**src/rtl/regbank_pkg.sv**
```systemverilog
// regbank_pkg: shared types and constants for the
// register-bank arbiter slice.
package regbank_pkg;

  localparam int DEF_DATA_W = 8;
  localparam int DEF_IDX_W  = 3;

  localparam logic REQ_CORE = 1'b0;
  localparam logic REQ_DBG  = 1'b1;

  typedef enum logic [1:0] {
    IDLE = 2'd0,
    OWN0 = 2'd1,
    OWN1 = 2'd2
  } state_e;

endpackage

```
**src/rtl/regbank_arbiter_rr_arb2.sv**
```systemverilog
// rr_arb2: two-way round-robin picker, onehot out.
// The requester that did not win last time has priority.
module rr_arb2 (
  input  logic [1:0] req,
  input  logic       last,
  output logic [1:0] gnt
);

  assign gnt[0] = req[0] & (~req[1] | last);
  assign gnt[1] = req[1] & (~req[0] | ~last);

endmodule

```
**src/rtl/regbank_arbiter.sv**
```systemverilog
// regbank_arbiter: shares one register bank between the
// core (req0) and the debug unit (req1), with bank lock.
module regbank_arbiter
  import regbank_pkg::*;
#(
  parameter int DATA_W   = DEF_DATA_W,
  parameter int IDX_W    = DEF_IDX_W,
  parameter int LOCK_MAX = 8
) (
  input  logic              clk,
  input  logic              rst_n,
  input  logic              req0,
  input  logic              req1,
  input  logic              lock0,
  input  logic              lock1,
  input  logic              rw0,
  input  logic              rw1,
  input  logic [IDX_W-1:0]  ri_a0,
  input  logic [IDX_W-1:0]  ri_b0,
  input  logic [IDX_W-1:0]  ri_d0,
  input  logic [IDX_W-1:0]  ri_a1,
  input  logic [IDX_W-1:0]  ri_b1,
  input  logic [IDX_W-1:0]  ri_d1,
  input  logic [DATA_W-1:0] d0,
  input  logic [DATA_W-1:0] d1,
  output logic              gnt0,
  output logic              gnt1,
  output logic              rvalid0,
  output logic              rvalid1,
  output logic [DATA_W-1:0] a0,
  output logic [DATA_W-1:0] b0,
  output logic [DATA_W-1:0] a1,
  output logic [DATA_W-1:0] b1,
  output logic [IDX_W-1:0]  bank_ri_a,
  output logic [IDX_W-1:0]  bank_ri_b,
  output logic [IDX_W-1:0]  bank_ri_d,
  output logic              bank_rw,
  output logic [DATA_W-1:0] bank_d,
  input  logic [DATA_W-1:0] bank_a,
  input  logic [DATA_W-1:0] bank_b
);

  localparam int CNT_W = $clog2(LOCK_MAX + 1);

  state_e             r_state;
  state_e             w_state_nxt;
  logic               r_last;
  logic               w_last_nxt;
  logic [CNT_W-1:0]   r_cnt;
  logic [CNT_W-1:0]   w_cnt_nxt;
  logic [CNT_W-1:0]   w_cnt_inc;
  logic               w_same;

  logic [1:0]         w_arb_req;
  logic [1:0]         w_pick;
  logic               w_any;
  logic               w_win;

  logic               w_lock;
  logic               w_rw;
  logic [IDX_W-1:0]   w_ri_a;
  logic [IDX_W-1:0]   w_ri_b;
  logic [IDX_W-1:0]   w_ri_d;
  logic [DATA_W-1:0]  w_d;

  logic               r_rv0;
  logic               r_rv1;
  logic [DATA_W-1:0]  r_a0;
  logic [DATA_W-1:0]  r_b0;
  logic [DATA_W-1:0]  r_a1;
  logic [DATA_W-1:0]  r_b1;

  // a live owner hides the other requester from the picker
  always_comb begin
    w_arb_req = {req1, req0};
    if (r_state == OWN0 && req0) w_arb_req = 2'b01;
    if (r_state == OWN1 && req1) w_arb_req = 2'b10;
  end

  rr_arb2 u_arb (
    .req  (w_arb_req),
    .last (r_last),
    .gnt  (w_pick)
  );

  assign w_any = |w_pick;
  assign w_win = w_pick[1];

  // route the winner's fields toward the bank
  always_comb begin
    w_lock = 1'b0;
    w_rw   = 1'b0;
    w_ri_a = '0;
    w_ri_b = '0;
    w_ri_d = '0;
    w_d    = '0;
    unique case (1'b1)
      w_pick[0]: begin
        w_lock = lock0;
        w_rw   = rw0;
        w_ri_a = ri_a0;
        w_ri_b = ri_b0;
        w_ri_d = ri_d0;
        w_d    = d0;
      end
      w_pick[1]: begin
        w_lock = lock1;
        w_rw   = rw1;
        w_ri_a = ri_a1;
        w_ri_b = ri_b1;
        w_ri_d = ri_d1;
        w_d    = d1;
      end
      default: ;
    endcase
  end

  // lock count restarts when ownership changes hands
  always_comb begin
    w_same = (r_state == OWN0 && w_pick[0])
          || (r_state == OWN1 && w_pick[1]);
    w_cnt_inc = w_same ? r_cnt + 1'b1 : CNT_W'(1);
  end

  // next ownership, lock count and round-robin history
  always_comb begin
    w_state_nxt = IDLE;
    w_cnt_nxt   = '0;
    w_last_nxt  = r_last;
    if (w_any) begin
      w_last_nxt = w_win;
      if (w_lock && w_cnt_inc != CNT_W'(LOCK_MAX)) begin
        w_state_nxt = (w_win == REQ_DBG) ? OWN1 : OWN0;
        w_cnt_nxt   = w_cnt_inc;
      end
    end
  end

  // arbitration state registers
  always_ff @(posedge clk or negedge rst_n) begin
    if (!rst_n) begin
      r_state <= IDLE;
      r_last  <= REQ_DBG;
      r_cnt   <= '0;
    end else begin
      r_state <= w_state_nxt;
      r_last  <= w_last_nxt;
      r_cnt   <= w_cnt_nxt;
    end
  end

  // capture read data for the granted reader
  always_ff @(posedge clk or negedge rst_n) begin
    if (!rst_n) begin
      r_rv0 <= 1'b0;
      r_rv1 <= 1'b0;
      r_a0  <= '0;
      r_b0  <= '0;
      r_a1  <= '0;
      r_b1  <= '0;
    end else begin
      r_rv0 <= w_pick[0] & ~w_rw;
      r_rv1 <= w_pick[1] & ~w_rw;
      if (w_pick[0] && !w_rw) begin
        r_a0 <= bank_a;
        r_b0 <= bank_b;
      end
      if (w_pick[1] && !w_rw) begin
        r_a1 <= bank_a;
        r_b1 <= bank_b;
      end
    end
  end

  assign gnt0      = rst_n & w_pick[0];
  assign gnt1      = rst_n & w_pick[1];
  assign bank_rw   = rst_n & w_any & w_rw;
  assign bank_ri_a = rst_n ? w_ri_a : '0;
  assign bank_ri_b = rst_n ? w_ri_b : '0;
  assign bank_ri_d = rst_n ? w_ri_d : '0;
  assign bank_d    = rst_n ? w_d : '0;

  assign rvalid0 = r_rv0;
  assign rvalid1 = r_rv1;
  assign a0      = r_a0;
  assign b0      = r_b0;
  assign a1      = r_a1;
  assign b1      = r_b1;

endmodule
```
**config.mk**
```make
export PLATFORM = asap7
export DESIGN_NAME = regbank_arbiter
export DESIGN_NICKNAME = d
export VERILOG_FILES = /design/src/rtl/regbank_pkg.sv /design/src/rtl/regbank_arbiter_rr_arb2.sv /design/src/rtl/regbank_arbiter.sv
export SDC_FILE = /design/constraint.sdc
export NUM_CORES = 1
export LEC_CHECK = 0
export BUFFER_PORTS_ARGS = -buffer_cell BUFx2_ASAP7_75t_R
export CORE_MARGIN = 3
export CORE_UTILIZATION = 40
export CORNER = BC
export CTS_BUF_LIST = BUFx4_ASAP7_75t_R
export DETAILED_ROUTE_END_ITERATION = 10
export PLACE_DENSITY = 0.72
export SYNTH_ARGS = -nofsm -noshare
export SYNTH_HDL_FRONTEND = slang
export SYNTH_SLANG_ARGS = --single-unit
```
**constraint.sdc**
```tcl
# times in ps, capacitances in fF
create_clock -name clk -period 330 [get_ports clk]
set_input_delay 99 -clock clk [delete_from_list [all_inputs] [get_ports clk]]
set_output_delay 99 -clock clk [all_outputs]
set_load 0.5 [all_outputs]
```
**asap7_excerpts/config.mk**
```make
# Excerpt of asap7/config.mk
# The design's config.mk overrides what is set with ?=.
export DONT_USE_CELLS          = *x1p*_ASAP7* *xp*_ASAP7*
export DONT_USE_CELLS          += SDF* ICG*
export IO_PLACER_H             ?= M4
export IO_PLACER_V             ?= M5
export MIN_ROUTING_LAYER       ?= M2
export MIN_CLK_ROUTING_LAYER   ?= M4
export MAX_ROUTING_LAYER       ?= M7
```
**asap7_excerpts/tech.lef**
```lef
# Excerpt of asap7/lef/asap7_tech_1x_201209.lef
LAYER M1
  TYPE ROUTING ;
  DIRECTION VERTICAL ;
  PITCH 0.036 ;
  WIDTH 0.018 ;
END M1
LAYER M2
  TYPE ROUTING ;
  DIRECTION HORIZONTAL ;
  WIDTH 0.018 ;
  PITCH 0.045 0.036 ;
END M2
LAYER M3
  TYPE ROUTING ;
  DIRECTION VERTICAL ;
  PITCH 0.036 ;
  WIDTH 0.018 ;
END M3
LAYER M4
  TYPE ROUTING ;
  DIRECTION HORIZONTAL ;
  PITCH 0.048 ;
  WIDTH 0.024 ;
END M4
LAYER M5
  TYPE ROUTING ;
  DIRECTION VERTICAL ;
  PITCH 0.048 ;
  WIDTH 0.024 ;
END M5
LAYER M6
  TYPE ROUTING ;
  DIRECTION HORIZONTAL ;
  PITCH 0.064 ;
  WIDTH 0.032 ;
END M6
LAYER M7
  TYPE ROUTING ;
  DIRECTION VERTICAL ;
  PITCH 0.064 ;
  WIDTH 0.032 ;
  TYPE ROUTING ;
  DIRECTION VERTICAL ;
END M7
# Excerpt of asap7/lef/asap7sc7p5t_28_R_1x_220121a.lef
SITE asap7sc7p5t
  CLASS CORE ;
  SIZE 0.054 BY 0.270 ;
END asap7sc7p5t
```
**asap7_excerpts/setRC.tcl**
```tcl
# Excerpt of asap7/setRC.tcl
# Resistance in kohm and capacitance in fF, per um of wire. Final timing uses extracted values instead.
set_layer_rc -layer M2 -resistance 4.62311E-02 -capacitance 1.84542E-01
set_layer_rc -layer M3 -resistance 3.63251E-02 -capacitance 1.53955E-01
set_layer_rc -layer M4 -resistance 2.03083E-02 -capacitance 1.89434E-01
set_layer_rc -layer M5 -resistance 1.93005E-02 -capacitance 1.71593E-01
set_layer_rc -layer M6 -resistance 1.18619E-02 -capacitance 1.76146E-01
set_layer_rc -layer M7 -resistance 1.25311E-02 -capacitance 1.47030E-01
set_wire_rc -signal -resistance 3.23151E-02 -capacitance 1.73323E-01
set_wire_rc -clock -resistance 5.13971E-02 -capacitance 1.44549E-01
```
**asap7_excerpts/cells.lib**
```liberty
/* An excerpt, not the whole library; the values are those that the flow read. It holds, for a
   selection of cell families, the type with the most instances after synthesis (run 1). Some cells
   of the worst setup path after synthesis (run 1) are included. Some of that path's arcs have their
   delay table, in full. All files have the units and conditions of the first. Other cells,
   attributes and tables are omitted. */
/* asap7/lib/NLDM/asap7sc7p5t_AO_RVT_FF_nldm_211120.lib.gz */
library (asap7sc7p5t_AO_RVT_FF_nldm_211120) {
  delay_model : table_lookup;
  capacitive_load_unit (1,ff);
  leakage_power_unit : "1pW";
  time_unit : "1ps";
  voltage_unit : "1V";
  nom_temperature : 0;
  nom_voltage : 0.77;
  operating_conditions (PVT_0P77V_0C) {
    process : 1;
    temperature : 0;
    voltage : 0.77;
  }
  cell (AO21x1_ASAP7_75t_R) {
    area : 0.08748;
    leakage_power () {
      value : 82.0151;
    }
    pin (Y) {
      direction : output;
      function : "(A1 * A2) + (B)";
      max_capacitance : 46.08;
    }
    pin (A1) {
      direction : input;
      capacitance : 0.620008;
    }
    pin (A2) {
      direction : input;
      capacitance : 0.634173;
    }
    pin (B) {
      direction : input;
      capacitance : 0.634463;
    }
  }
}
/* asap7/lib/NLDM/asap7sc7p5t_INVBUF_RVT_FF_nldm_220122.lib.gz */
library (asap7sc7p5t_INVBUF_RVT_FF_nldm_211120) {
  lu_table_template (delay_template_7x7_x1) {
    variable_1 : input_net_transition;
    variable_2 : total_output_net_capacitance;
  }
  cell (BUFx2_ASAP7_75t_R) {
    area : 0.0729;
    leakage_power () {
      value : 86.9786;
    }
    pin (Y) {
      direction : output;
      function : "A";
      max_capacitance : 92.16;
      timing () {
        related_pin : "A";
        timing_sense : positive_unate;
        timing_type : combinational;
        cell_fall (delay_template_7x7_x1) {
          index_1 ("5, 10, 20, 40, 80, 160, 320");
          index_2 ("1.44, 2.88, 5.76, 11.52, 23.04, 46.08, 92.16");
          values ( \
            "13.3951, 15.6055, 19.421, 26.363, 39.8217, 66.6058, 120.096", \
            "15.033, 17.2451, 21.0313, 27.9712, 41.4448, 68.2199, 121.71", \
            "18.1586, 20.3794, 24.1683, 31.066, 44.5322, 71.325, 124.821", \
            "22.9131, 25.2633, 29.1814, 36.1697, 49.6531, 76.4239, 129.922", \
            "29.5341, 32.0679, 36.0939, 43.2757, 56.7233, 83.4518, 136.725", \
            "38.7051, 41.5085, 45.8997, 53.2235, 66.7106, 93.3994, 146.873", \
            "51.8613, 55.0698, 59.9474, 67.7138, 81.4166, 108.192, 161.789" \
          );
        }
      }
    }
    pin (A) {
      direction : input;
      capacitance : 0.577042;
    }
  }
  cell (INVx1_ASAP7_75t_R) {
    area : 0.04374;
    leakage_power () {
      value : 32.6162;
    }
    pin (Y) {
      direction : output;
      function : "!A";
      max_capacitance : 46.08;
      timing () {
        related_pin : "A";
        timing_sense : negative_unate;
        timing_type : combinational;
        cell_fall (delay_template_7x7_x1) {
          index_1 ("5, 10, 20, 40, 80, 160, 320");
          index_2 ("0.72, 1.44, 2.88, 5.76, 11.52, 23.04, 46.08");
          values ( \
            "4.69356, 6.37879, 9.72935, 16.3992, 29.7051, 56.2699, 109.458", \
            "5.91043, 7.93671, 11.3697, 17.9746, 31.2557, 57.8164, 110.967", \
            "7.4414, 10.1602, 14.3589, 21.2492, 34.4354, 61.0358, 114.182", \
            "9.35102, 13.0167, 18.6943, 27.2499, 40.9069, 67.4718, 120.526", \
            "11.6061, 16.525, 24.021, 35.6269, 53.035, 80.1167, 133.667", \
            "14.0438, 20.6049, 30.6629, 45.8437, 69.4384, 104.651, 159.314", \
            "15.9662, 24.7547, 38.2493, 58.9832, 90.5531, 137.12, 207.424" \
          );
        }
      }
    }
    pin (A) {
      direction : input;
      capacitance : 0.683716;
    }
  }
}
/* asap7/lib/NLDM/asap7sc7p5t_OA_RVT_FF_nldm_211120.lib.gz */
library (asap7sc7p5t_OA_RVT_FF_nldm_211120) {
  lu_table_template (delay_template_7x7_x1) {
    variable_1 : input_net_transition;
    variable_2 : total_output_net_capacitance;
  }
  cell (OA211x2_ASAP7_75t_R) {
    area : 0.11664;
    leakage_power () {
      value : 109.87;
    }
    pin (Y) {
      direction : output;
      function : "(A1 * B * C) + (A2 * B * C)";
      max_capacitance : 92.16;
      timing () {
        related_pin : "A1";
        timing_sense : positive_unate;
        timing_type : combinational;
        cell_fall (delay_template_7x7_x1) {
          index_1 ("5, 10, 20, 40, 80, 160, 320");
          index_2 ("1.44, 2.88, 5.76, 11.52, 23.04, 46.08, 92.16");
          values ( \
            "22.3442, 25.1284, 29.6738, 37.3822, 51.3795, 78.402, 132.084", \
            "23.382, 26.1797, 30.7215, 38.4405, 52.4282, 79.4527, 133.122", \
            "25.5373, 28.3181, 32.8476, 40.5566, 54.5544, 81.5686, 135.231", \
            "29.6306, 32.4652, 37.0322, 44.7566, 58.7274, 85.7134, 139.375", \
            "35.9326, 38.8888, 43.6299, 51.5342, 65.6721, 92.6947, 146.304", \
            "45.5305, 48.688, 53.6975, 61.8847, 76.2066, 103.418, 157.27", \
            "60.4809, 63.9684, 69.401, 77.8479, 92.7163, 119.754, 173.453" \
          );
        }
      }
    }
    pin (A1) {
      direction : input;
      capacitance : 0.541166;
    }
    pin (A2) {
      direction : input;
      capacitance : 0.570419;
    }
    pin (B) {
      direction : input;
      capacitance : 0.437017;
    }
    pin (C) {
      direction : input;
      capacitance : 0.447261;
    }
  }
}
/* asap7/lib/NLDM/asap7sc7p5t_SEQ_RVT_FF_nldm_220123.lib */
library (asap7sc7p5t_SEQ_RVT_FF_nldm_220123) {
  cell (DFFASRHQNx1_ASAP7_75t_R) {
    area : 0.37908;
    leakage_power () {
      value : 190.671;
    }
    pin (QN) {
      direction : output;
      function : "IQN";
      max_capacitance : 46.08;
    }
    pin (CLK) {
      direction : input;
      capacitance : 0.503152;
    }
    pin (D) {
      direction : input;
      capacitance : 0.623429;
    }
    pin (RESETN) {
      direction : input;
      capacitance : 0.802909;
    }
    pin (SETN) {
      direction : input;
      capacitance : 1.16446;
    }
    ff (IQN,IQNN) {
      clear : "!SETN";
      clocked_on : "CLK";
      next_state : "!D";
      preset : "!RESETN";
    }
  }
}
```
Word-level counts from Yosys, hierarchy flattened --
Index checks and enable logic that the tools add are counted.
Operators by class: $add $sub $neg 1, multipliers 0, div/mod/pow operators 0, $lt $le $gt $ge 0, equality and inequality tests 3, shift-type cells 0, mux-type cells 18, bitwise gates (word level) 14, reductions and logical operators 10
Operator list (count):
- one-hot mux 3 bit (2 select lines) | 3
- one-hot mux 8 bit (2 select lines) | 1
- 2-to-1 mux 4 bit | 3
- 2-to-1 mux 2 bit | 5
- 2-to-1 mux 3 bit | 3
- bitwise AND 1 bit | 8
- 2-to-1 mux 8 bit | 1
- logical AND 1 bit | 7
- adder 4 x 1 -> 4 bit (second input constant) | 1
- inequality test 4 bit (second input constant) | 1
- NOT 1 bit | 4
- one-hot mux 1 bit (2 select lines) | 2
- == test 2 x 1 -> 1 bit (second input constant) | 1
- == test 2 bit (second input constant) | 1
- bitwise OR 1 bit | 2
- OR reduction 2 bit | 1
- zero test 1 bit | 1
- logical OR 1 bit | 1
Storage, ports and cells: register bits after elaboration 41, latch bits 0, bits in writable memories 0, memory bits (read-only) 0, bits of input ports 58, output and inout bits 54, word-level logic and storage cells 55, memories 0

Logic depth before layout (Yosys ltp) --
Gate-level depths: netlist (run 1).
depth in word-level cells 14, mapped depth 6, gate-level depth less buffers 4

Hierarchy --
A second synthesis (run 1) with hierarchy kept.
Unflattened totals: cells, all modules 217, area total of the unflattened synthesis 30.735 um2
Modules (own cells, without submodules):
- regbank_arbiter | instances 1, cells an instance 214, area an instance 30.458 um2
- rr_arb2 | instances 1, cells an instance 3, area an instance 0.277 um2

Worst setup path after synthesis (run 1) --
OpenSTA, ideal clock, no wires.
kind input port to output port, start input req0, end output bank_rw, arrival 193.9 ps, required time 231.0 ps, path slack 37.1 ps, stages on the path 5, buffers on the path 2, cell sequence INVx1 -> BUFx2 -> BUFx2 -> OA211x2 -> OA21x2
Between the ends: cells in the longest elaborated chain, start to end 9
Ends and longest elaborated chain:
- from (decl) | RTL line regbank_arbiter.sv:12 | input logic req0,
- logical AND 1 bit | RTL line regbank_arbiter.sv:76 | if (r_state == OWN0 && req0) w_arb_req = 2'b01;
- 2-to-1 mux 2 bit (*) | RTL line regbank_arbiter.sv:76
- 2-to-1 mux 2 bit (*) | RTL line regbank_arbiter.sv:77 | if (r_state == OWN1 && req1) w_arb_req = 2'b10;
- NOT 1 bit (on tied branches) | RTL line regbank_arbiter_rr_arb2.sv:10, regbank_arbiter_rr_arb2.sv:9
- bitwise OR 1 bit (on tied branches) | RTL line regbank_arbiter_rr_arb2.sv:10, regbank_arbiter_rr_arb2.sv:9
- bitwise AND 1 bit (on tied branches) | RTL line regbank_arbiter_rr_arb2.sv:10, regbank_arbiter_rr_arb2.sv:9
- OR reduction 2 bit | RTL line regbank_arbiter.sv:86 | assign w_any = |w_pick;
- bitwise AND 1 bit | RTL line regbank_arbiter.sv:177 | assign bank_rw = rst_n & w_any & w_rw;
- bitwise AND 1 bit (*) | RTL line regbank_arbiter.sv:177
- to (decl) | RTL line regbank_arbiter.sv:37 | output logic bank_rw,
Mark *: on every way between the ends. The rest lies on a longest branch, timed or not.

Final worst setup path (run 1) --
start register r_state[1], end output bank_rw
Between the ends: cells in the longest elaborated chain, start to end 10
Ends and longest elaborated chain:
- from (decl) | RTL line regbank_arbiter.sv:45 | state_e r_state;
- from (signal assigned) | RTL line regbank_arbiter.sv:146 | r_state <= w_state_nxt;
- == test 2 x 1 -> 1 bit | RTL line regbank_arbiter.sv:76
- logical AND 1 bit | RTL line regbank_arbiter.sv:76
- 2-to-1 mux 2 bit | RTL line regbank_arbiter.sv:76
- 2-to-1 mux 2 bit (*) | RTL line regbank_arbiter.sv:77
- NOT 1 bit (on tied branches) | RTL line regbank_arbiter_rr_arb2.sv:10, regbank_arbiter_rr_arb2.sv:9
- bitwise OR 1 bit (on tied branches) | RTL line regbank_arbiter_rr_arb2.sv:10, regbank_arbiter_rr_arb2.sv:9
- bitwise AND 1 bit (on tied branches) | RTL line regbank_arbiter_rr_arb2.sv:10, regbank_arbiter_rr_arb2.sv:9
- OR reduction 2 bit | RTL line regbank_arbiter.sv:86
- bitwise AND 1 bit | RTL line regbank_arbiter.sv:177
- bitwise AND 1 bit (*) | RTL line regbank_arbiter.sv:177
Marked as above.

Use of the excerpt's cells after synthesis (run 1) --
Cells by type:
- INVx1 | count 43, area of all instances 1.881 um2
- DFFASRHQNx1 | count 41, area of all instances 15.542 um2
- OA211x2 | count 40, area of all instances 4.666 um2
- AO21x1 | count 30, area of all instances 2.624 um2
- BUFx2 | count 11, area of all instances 0.802 um2
- types not in the excerpt (19) | count 54, area of all instances 6.080 um2
- all cells | count 219, area of all instances 31.595 um2

Slew, load and delay along the worst setup path after synthesis (run 1) --
OpenSTA, ideal clock, no wires.
Launch: kind input port to output port, arrival at the input port 99.0 ps
Arcs:
- INVx1 | arc A->Y, transitions rise->fall, input slew 0.0 ps, fanout 4, output load 3.51 fF, arc delay 9.6 ps
- BUFx2 | arc A->Y, transitions fall->fall, input slew 18.0 ps, fanout 10, output load 5.45 fF, arc delay 23.1 ps
- BUFx2 | arc A->Y, transitions fall->fall, input slew 16.7 ps, fanout 10, output load 5.48 fF, arc delay 22.8 ps
- OA211x2 | arc A1->Y, transitions fall->fall, input slew 16.7 ps, fanout 1, output load 0.62 fF, arc delay 23.2 ps
- OA21x2 | arc A1->Y, transitions fall->fall, input slew 9.2 ps, fanout 1, output load 0.50 fF, arc delay 16.3 ps
End of the path: arrival 193.9 ps, required time 231.0 ps, path slack 37.1 ps

==> key figures, run 1 <==
Cells and area
  • NumNets Final: 424
  • # diodes: 0
  • Area Overhead vs Synth: 35.5%
  • Finished Cell Area: 42.8 sq um
  • Final non-filler cell total: 431
  • Area occupied by multi-input gates: 12.2 sq um
  • Fillers: 455
  • Ratio of cells with drive above 1 in the final layout: 0.488
  • Register Area: 15.5 sq um

Clock network
  • Clock buffer depth: 2
  • Setup Buffers After CTS: 0
  • CTS sink count: 41
  • CTS H-tree lvls: 2
  • Clk slew on worst S/H paths: 18 ps
  • Worst-Skew Late Latency: 42 ps
  • Post_cts resized: 0
  • Hold_buf cts: 0
  • CTS tree: built
  • Root buf cell: BUFx4
  • CTS Buf Count: 5

Worst setup path
  • Max Fanout on Critical Path: 19
  • Flop2flop setup slack: 117 ps
  • CP arrival: 215 ps
  • Worst setup SP type: flip-flop
  • Critical Path RT: 231 ps
  • Crit Path Category: reg2out
  • Critical Path End Type: output pin

Pwr
  • P_leak: 19.4 nW
  • Cell Pwr Density: 10700 nW/um^2
  • VDD IR max: 2380 uV

Placement
  • HPWL after DPL: 840 um
  • Dpl cells: 423
  • Area post-placement: 42.1 sq um
  • GP Congestion: 0.533
  • IO Port Bufs: 111

Timing
  • Rel. slew slack: 0.684
  • Tmin final: 314 ps
  • Fin crit share: 0.952
  • Hold Fails Final Rpt: 0
  • RSZ-0062 raised after global routing: false
  • Final Skew: 2.57 ps
  • Peak Freq: 3180 MHz
  • Max Slew Vio Count: 0
  • TNS Setup: 0 ps
  • Worst-Margin Slew: 101 ps
  • Final Setup Violations: 0

Global routing
  • Global-route wire length before repair: 1.50 mm
  • Number of global-route vias before repair: 2666
  • Largest net degree at the start of global routing: 41
  • Total grt overflow: 0
  • Total GRT Usage: 0.0540

Die
  • Initial core utilization: 0.413
  • Die ar.: 222 sq um
  • I/O pin count: 112
  • Die Y: 14.9 um
  • Floorplan Core Area: 76.5 sq um
  • Die X: 14.9 um
  • Site Rows: 32

Synthesis
  • Syn Inst Count: 219
  • Post-synthesis sequential area ratio: 0.492
  • Synthesized flop and latch total: 41
  • Yosys cell types: 24
  • Synth warn: 1
  • Cell Area, Synth: 31.6 sq um
  • Mean Syn Cell Area: 0.144 sq um

Detailed routing
  • Post-DRT Antenna Nets: 0
  • Routed vias: 2789
  • Final wirelength: 1.02 mm
  • Initial DRC count: 93
  • Routed wl M3: 425 um
  • DRC: 0
  • M4 routed WL: 133 um
  • Wire per inst: 2.36 um
  • Initial DRT Pass Iterations: 4
  • Vias per inst: 6.47
  • Wire length on M2: 299 um

Run
  • Max_cap viols: 0

Worst hold path
  • HP Class: reg2reg

Run status
  • Status: complete, no violations
## Yosys cell counts
cell | n | area, sq um
AND2x2 | 1 | 0.0875
AND3x1 | 2 | 0.175
AO21x1 | 30 | 2.62
AO32x1 | 17 | 1.98
AOI21x1 | 3 | 0.350
BUFx12f | 1 | 0.262
BUFx2 | 11 | 0.802
BUFx3 | 2 | 0.175
BUFx4f | 1 | 0.117
BUFx6f | 3 | 0.437
DFFASRHQNx1 | 41 | 15.5
INVx1 | 43 | 1.88
INVx2 | 2 | 0.117
MAJx2 | 2 | 0.262
NAND2x1 | 2 | 0.175
NOR2x1 | 3 | 0.262
OA211x2 | 40 | 4.67
OA21x2 | 5 | 0.510
OA22x2 | 2 | 0.292
OAI21x1 | 3 | 0.350
OAI22x1 | 1 | 0.146
OR3x1 | 2 | 0.175
TIEHIx1 | 1 | 0.0437
XOR2x2 | 1 | 0.160
## final timing paths
kind / end / cells past startpoint / from
min in group asynchronous: r_last / 2 / rst_n
worst min register to register: a1[4] / 1 / a1[4]
worst max-delay path: bank_rw / 6 / r_state[1]
worst max register to register: a1[7] / 5 / r_state[1]
max in group asynchronous: a0[3] / 3 / rst_n
worst min-delay path: a1[4] / 1 / a1[4]
## cells in the final DEF (no fill, tap or decap)
| cell | instances |
|---|---|
| BUFx2 | 111 |
| INVx2 | 5 |
| OAI22x1 | 1 |
| OA22x2 | 2 |
| AO32x1 | 17 |
| OR3x1 | 2 |
| INVx1 | 43 |
| OAI21x1 | 3 |
| AND3x1 | 2 |
| XOR2x2 | 1 |
| DFFASRHQNx1 | 41 |
| AOI21x1 | 3 |
| NOR2x1 | 3 |
| TIEHIx1 | 41 |
| BUFx4 | 5 |
| OA21x2 | 5 |
| AO21x1 | 30 |
| MAJx2 | 2 |
| NAND2x1 | 2 |
| AND2x2 | 1 |
| BUFx3 | 7 |
| OA211x2 | 40 |
## sequential cells by signal (all words and copies together) (netlist names)
signal / cells
a0: 8
a1: 8
b0: 8
b1: 8
r_cnt: 4
r_state: 2
r_last: 1
rvalid0: 1
rvalid1: 1
## layout make-up
class	count	share of cell area
flip-flops and latches	41	0.363
multi-input cells	114	0.285
repair buffers	118	0.203
inverters	45	0.0467
well taps	64	0.0436
tie cells	41	0.0419
clock buffers	5	0.0119
clock inverters	3	0.00409
## metrics by stage
step                utilization  worst slack (ps)  hold slack, ps  power (mW)
floorplan                     -              37.1            38.0       0.297
global placement          0.550              24.8            39.3       0.363
detailed placement        0.550              22.5            39.6       0.365
CTS                       0.559              14.5            39.7       0.463
global route              0.559              9.23            41.1       0.478
finish                    0.559              15.9            39.4       0.458
## per-layer routing
| metal | track usage | vias to the layer above | part of all wire |
|---|---|---|---|
| M1 | - | 1029 | - |
| M4 | 0.0327 | 89 | 0.13 |
| M3 | 0.0929 | 217 | 0.42 |
| M6 | 0 | 0 | 0 |
| M2 | 0.0916 | 1454 | 0.29 |
| M7 | 0 | - | 0 |
| M5 | 0.0529 | 0 | 0.16 |
## cell families (layout without fill, tap and decap cells)
family,Yosys count,in the layout,share of synthesized area
DFF,41,41,0.492
adders and majority gates,2,2,0.00831
xor gates and xnor gates,1,1,0.00508
AOI/OAI and AO/OA,101,101,0.346
and+or+nand+nor,10,10,0.0277
buffers and inverters,63,171,0.120
other,1,41,0.00138
## critical path, cell delays in order, from the launching register on
cell,delay [ps]
DFFASRHQNx1,57
INVx1,12
MAJx2,22
BUFx3,21
OA211x2,28
OA21x2,17
BUFx2,13
## where the power goes
part | switching [mW] | internal [mW] | leakage [nW]
registers | 0.0125 | 0.186 | 4.64
clock network | 0.0615 | 0.0394 | 0.478
logic | 0.0761 | 0.0826 | 14.2
Power figures use the tool's default switching activity.
==> inputs of run 2 (changes only) <==
- ABC_AREA: not set -> 1
- GPL_ROUTABILITY_DRIVEN: not set -> 0
- PLACE_DENSITY: 0.72 -> 0.7
==> key figures, run 2 <==
Global routing
  • Largest net degree at the start of global routing: 42 (was 41)
  • Number of global-route vias before repair: 2575 (was 2666)
  • Total grt overflow: 0 (unchanged)
  • Global-route wire length before repair: 1.50 mm (about the same)
  • Total GRT Usage: 0.0494 (was 0.0540)

Synthesis
  • Share of the synthesized area in the top cell type: 0.418 (was 0.492)
  • Synth warn: 1 (unchanged)
  • Leading cell types by count after synthesis: INVx1, DFFASRHQNx1, NAND2x2, OAI21x1, NAND2x1 (was INVx1, DFFASRHQNx1, OA211x2)
  • Syn Inst Count: 251 (was 219)
  • Ranking of synthesized cells by area: DFFASRHQNx1, NAND2x2, OAI21x1, NAND2x1, AO22x1 (was DFFASRHQNx1, OA211x2, AO21x1, AO32x1, INVx1)
  • Synth Flop Type: DFFASRHQNx1 (unchanged)
  • Synth area leader: DFFASRHQNx1 (unchanged)
  • Count leader, synth: INVx1 (unchanged)
  • Yosys cell types: 23 (was 24)
  • Async set-reset flop share out of synthesis: 1.00 (unchanged)
  • Cell Area, Synth: 37.2 sq um (was 31.6 sq um)
  • Post-synthesis sequential area ratio: 0.418 (was 0.492)
  • Mean Syn Cell Area: 0.148 sq um (was 0.144 sq um)
  • Synthesized flop and latch total: 41 (unchanged)

Worst setup path
  • Reg2reg end: b1[5] (was a1[7])
  • Flop2flop setup slack: 93 ps (was 117 ps)
  • Worst setup SP type: primary input (was flip-flop)
  • Cell mode on critical path: BUFx2
  • Critical Path Max Stage Delay: 26 ps (was 57 ps)
  • Critical Path RT: 231 ps (about the same)
  • CP arrival: 222 ps (was 215 ps)
  • R2R Path Start: r_state[1] (unchanged)
  • Crit path cell chain: BUFx2, AND2x4, AOI21x1, OAI21x1, NOR2x2, AO22x1, BUFx2 (was INVx1, MAJx2, BUFx3, OA211x2, OA21x2, BUFx2)
  • Crit Path Category: in2out (was reg2out)
  • Critical Path End Type: output pin (unchanged)
  • Max Fanout on Critical Path: 18 (was 19)
  • Reg2reg path depth: 8 (was 5)
  • Slowest cell on crit path: AO22x1 (was DFFASRHQNx1)

Detailed routing
  • Routed vias: 2656 (was 2789)
  • Initial DRC count: 55 (was 93)
  • Wire per inst: 2.16 um (was 2.36 um)
  • DRC: 0 (unchanged)
  • Post-DRT Antenna Nets: 0 (unchanged)
  • Initial DRT Pass Iterations: 3 (was 4)
  • Vias per inst: 5.65 (was 6.47)
  • Final wirelength: 1.02 mm (about the same)

Cells and area
  • # diodes: 0 (unchanged)
  • Fillers: 487 (was 455)
  • Most frequent cells in the layout: BUFx2, INVx1, DFFASRHQNx1, TIEHIx1 (was BUFx2, INVx1, DFFASRHQNx1, TIEHIx1, OA211x2)
  • Commonest non-fill, non-tap cell in the layout: BUFx2 (unchanged)
  • Register Area: 15.5 sq um (unchanged)
  • Area Overhead vs Synth: 31.1% (was 35.5%)
  • NumNets Final: 460 (was 424)
  • Ratio of cells with drive above 1 in the final layout: 0.425 (was 0.488)
  • Area occupied by multi-input gates: 18.2 sq um (was 12.2 sq um)
  • Final non-filler cell total: 470 (was 431)

Timing
  • Max Slew Vio Count: 0 (unchanged)
  • Fin crit share: 0.972 (was 0.952)
  • Rel. slew slack: 0.698 (was 0.684)
  • Worst-Margin Slew: 96.8 ps (was 101 ps)
  • Tmin final: 321 ps (was 314 ps)
  • Hold Fails Final Rpt: 0 (unchanged)
  • Final Skew: 2.04 ps (was 2.57 ps)
  • RSZ-0062 raised after global routing: false (unchanged)
  • Final Setup Violations: 0 (unchanged)
  • Worst Hold Slack: 45.3 ps (was 39.4 ps)
  • Peak Freq: 3120 MHz (was 3180 MHz)
  • Final worst slack: 9.31 ps (was 15.9 ps)

Placement
  • Post-place setup slack: -1.83 ps (was 22.5 ps)
  • HPWL after DPL: 830 um (was 840 um)
  • IO Port Bufs: 111 (unchanged)
  • Dpl cells: 463 (was 423)

Clock network
  • CTS sink count: 41 (unchanged)
  • Worst-Skew Late Latency: 41 ps (was 42 ps)
  • CTS Buf Count: 5 (unchanged)
  • Clock buffer depth: 2 (unchanged)
  • CTS tree: built (unchanged)
  • Clk slew on worst S/H paths: 17 ps (was 18 ps)
  • CTS H-tree lvls: 2 (unchanged)
  • Root buf cell: BUFx4 (unchanged)

Worst hold path
  • Hold Crit Depth: 3 (was 1)
  • Hold endpoint: b0[1] (was a1[4])
  • HP Class: reg2reg (unchanged)
  • Hold path start: b0[1] (was a1[4])

Die
  • Die X: 15.6 um (was 14.9 um)
  • Initial core utilization: 0.422 (was 0.413)
  • Die ar.: 245 sq um (was 222 sq um)
  • I/O pin count: 112 (unchanged)
  • Die Y: 15.6 um (was 14.9 um)
  • Floorplan Core Area: 88.2 sq um (was 76.5 sq um)
  • Site Rows: 34 (was 32)

Run status
  • Status: complete, no violations (unchanged)

Pwr
  • P_leak: 23.7 nW (was 19.4 nW)
  • VDD IR max: 2210 uV (was 2380 uV)
  • Total power: 493 uW (was 458 uW)
  • Cell Pwr Density: 10100 nW/um^2 (was 10700 nW/um^2)

Run
  • Max_cap viols: 0 (unchanged)
==> run 2: cell types whose count changed after synthesis, sizes merged, moves of 4 or more <==
cell | previous run | this run
AND2 | 1 | 5
AO21 | 30 | 3
AO22 | 0 | 17
AO32 | 17 | 0
BUF | 18 | 13
NAND2 | 2 | 69
NOR2 | 3 | 10
OA21 | 5 | 1
OA211 | 40 | 0
OAI21 | 3 | 37
==> run 2: logic make-up after synthesis <==
group,after synthesis,share of synthesized area
AO/OA/AOI/OAI,65,0.212
other,1,0.00118
buffers and inverters,55,0.0949
XOR/XNOR,1,0.00431
flip-flops,41,0.418
AND/OR/NAND/NOR,88,0.270
==> run 2: critical path, delay by kind of cell <==
kind / cells / cell delay [ps]
simple gates: 2 / 38
buf+inv: 2 / 31
compound gates: 3 / 49
==> run 2: metal layers <==
metal  wire [um]  track usage
M2           388        0.104
M3           361       0.0748
M6             0            0
M4           206       0.0496
M7             0            0
M5            61       0.0190
==> run 2: power breakdown <==
group	internal (mW)	total [mW]	switching, mW
logic	0.0857	0.201	0.115
registers	0.178	0.188	0.0108
clock network	0.0446	0.104	0.0591
total	0.308	0.493	0.185
==> run 2: area by class of cell <==
class                           instances  share of cell area
Multi-Input combinational cell        154               0.373
Sequential cell                        41               0.319
Timing Repair Buffer                  117               0.179
Tap cell                               68              0.0407
Inverter                               42              0.0377
Tie cell                               41              0.0368
Clock buffer                            6              0.0126
Clock inverter                          1             0.00120
==> run 2: how the worst max path moves through the flow <==
stage	slack, ps	start	endpoint	depth (start not counted)
finish	9	req1	bank_d[5]	7
global route	3	req0	bank_d[1]	7
CTS	0.6	req0	bank_d[5]	7
detailed placement	-2	req1	bank_d[5]	7
global placement	1	req1	bank_d[1]	7
floorplan	22	req1	bank_rw	7
==> run 2: timing repair <==
action                     4_1_cts  5_1_grt
hold endpoints to repair         0        0
setup buffers                    0        0
resized for setup                1        1
hold buffers                     0        0
pin swaps                        0        0
setup endpoints to repair       17       17
==> run 2: through the flow <==
| step | util | setup TNS, ps | area [sq um] |
|---|---|---|---|
| final | 0.553 | 0 | 48.8 |
| after global routing | 0.553 | 0 | 48.8 |
| after CTS | 0.552 | 0 | 48.7 |
| after detailed placement | 0.544 | -22.2 | 48.0 |
| after global placement | 0.544 | 0 | 48.0 |
| after floorplan | - | 0 | 38.9 |
==> inputs of run 3 (changes only) <==
- PLACE_DENSITY: 0.7 -> 0.77
==> key figures, run 3 (synthesis gave the netlist of run 2 again) <==
Timing
  • Hold Fails Final Rpt: 0 (unchanged)
  • TNS Setup: 0 ps (unchanged)
  • Worst Hold Slack: 45.1 ps (was 45.3 ps)
  • Tmin final: 324 ps (was 321 ps)
  • Max Slew Vio Count: 0 (unchanged)
  • Final worst slack: 6.36 ps (was 9.31 ps)
  • Peak Freq: 3090 MHz (was 3120 MHz)
  • Final Setup Violations: 0 (unchanged)
  • Rel. slew slack: 0.658 (was 0.698)
  • Final Skew: 2.88 ps (was 2.04 ps)
  • Worst-Margin Slew: 109 ps (was 96.8 ps)
  • Fin crit share: 0.981 (was 0.972)
  • RSZ-0062 raised after global routing: false (unchanged)

Global routing
  • Total GRT Usage: 0.0507 (was 0.0494)
  • Number of global-route vias before repair: 2638 (was 2575)
  • Largest net degree at the start of global routing: 42 (unchanged)
  • Global-route wire length before repair: 1.56 mm (was 1.50 mm)
  • Total grt overflow: 0 (unchanged)

Die
  • I/O pin count: 112 (unchanged)
  • Die ar.: 245 sq um (unchanged)
  • Die Y: 15.6 um (unchanged)
  • Die X: 15.6 um (unchanged)
  • Initial core utilization: 0.422 (unchanged)
  • Site Rows: 34 (unchanged)
  • Floorplan Core Area: 88.2 sq um (unchanged)

Worst setup path
  • CP arrival: 225 ps (was 222 ps)
  • Flop2flop setup slack: 89 ps (was 93 ps)
  • Reg2reg end: b1[3] (was b1[5])
  • Max Fanout on Critical Path: 18 (unchanged)
  • Crit Path Category: in2out (unchanged)
  • Critical Path RT: 231 ps (about the same)
  • Reg2reg path depth: 8 (unchanged)
  • Worst setup path endpoint: bank_ri_a[0] (was bank_d[5])
  • R2R Path Start: r_state[1] (unchanged)
  • Setup crit start: req1 (unchanged)
  • Critical Path End Type: output pin (unchanged)
  • Worst setup SP type: primary input (unchanged)

Cells and area
  • Finished Cell Area: 48.8 sq um (about the same)
  • Most frequent cells in the layout: BUFx2, INVx1, DFFASRHQNx1, TIEHIx1 (unchanged)
  • Final non-filler cell total: 471 (was 470)
  • Area occupied by multi-input gates: 18.2 sq um (unchanged)
  • Commonest non-fill, non-tap cell in the layout: BUFx2 (unchanged)
  • Area Overhead vs Synth: 31.2% (was 31.1%)
  • Ratio of cells with drive above 1 in the final layout: 0.427 (was 0.425)
  • # diodes: 0 (unchanged)
  • Fillers: 459 (was 487)
  • Register Area: 15.5 sq um (unchanged)
  • Finished Core Util: 0.553 (about the same)
  • NumNets Final: 461 (was 460)

Placement
  • Post-place setup slack: -4.58 ps (was -1.83 ps)
  • HPWL after DPL: 856 um (was 830 um)
  • IO Port Bufs: 111 (unchanged)
  • Dpl cells: 464 (was 463)
  • Area post-placement: 48.0 sq um (about the same)

Pwr
  • Total power: 494 uW (was 493 uW)
  • P_leak: 23.7 nW (unchanged)
  • VDD IR max: 2710 uV (was 2210 uV)
  • Cell Pwr Density: 10100 nW/um^2 (about the same)

Clock network
  • Root buf cell: BUFx4 (unchanged)
  • CTS H-tree lvls: 2 (unchanged)
  • CTS Buf Count: 5 (unchanged)
  • CTS sink count: 41 (unchanged)
  • Worst-Skew Late Latency: 42 ps (was 41 ps)
  • Clock buffer depth: 2 (unchanged)
  • CTS tree: built (unchanged)
  • Setup Buffers After CTS: 0 (unchanged)
  • Clk slew on worst S/H paths: 17 ps (about the same)

Detailed routing
  • Wire per inst: 2.20 um (was 2.16 um)
  • Initial DRT Pass Iterations: 2 (was 3)
  • Final wirelength: 1.03 mm (was 1.02 mm)
  • Routed vias: 2778 (was 2656)
  • Initial DRC count: 63 (was 55)
  • Vias per inst: 5.90 (was 5.65)
  • DRC: 0 (unchanged)
  • Post-DRT Antenna Nets: 0 (unchanged)

Worst hold path
  • Hold Crit Depth: 3 (unchanged)
  • HP Class: reg2reg (unchanged)

Run status
  • Status: complete, no violations (unchanged)

Run
  • Max_cap viols: 0 (unchanged)
==> run 3: cell count changes in the layout (fill, tap and decap cells not counted) <==
cell    before  now
BUFx3        4    6
BUFx6f       2    1
==> run 3: critical path, stage by stage <==
cell	delay (ps)
BUFx2	18
AND2x4	18
AOI21x1	11
OAI21x1	12
NOR2x2	21
AO22x1	27
BUFx2	15
==> run 3: area by class of cell <==
| class | instances | area share |
|---|---|---|
| sequential | 41 | 0.319 |
| clock buffer | 6 | 0.0126 |
| tap | 68 | 0.0406 |
| multi-input combinational | 154 | 0.373 |
| clock inverter | 1 | 0.00120 |
| inverter | 42 | 0.0377 |
| tie | 41 | 0.0368 |
| timing repair buffer | 118 | 0.180 |
==> run 3: how the worst min path moves through the flow <==
stage	end	start	slack, ps
floorplan	a1[5]	a1[5]	44
global placement	b1[1]	b1[1]	45
detailed placement	b1[7]	b1[7]	45
CTS	b1[7]	b1[7]	45
global route	a1[6]	a1[6]	47
finish	b1[7]	b1[7]	45
==> run 3: routing by layer <==
metal	routed length [um]	GRT usage
M3	388	0.0794
M6	0	0
M2	383	0.106
M5	45	0.0151
M7	0	0
M4	217	0.0528
==> run 3: report_power, final <==
| part | internal, mW | total, mW | switching [mW] |
|---|---|---|---|
| logic | 0.0858 | 0.202 | 0.116 |
| registers | 0.178 | 0.188 | 0.0108 |
| clock network | 0.0446 | 0.104 | 0.0590 |
==> run 3: timing repair <==
action                     CTS  global route
resized for setup            2             0
hold buffers                 0             0
setup endpoints to repair   17             0
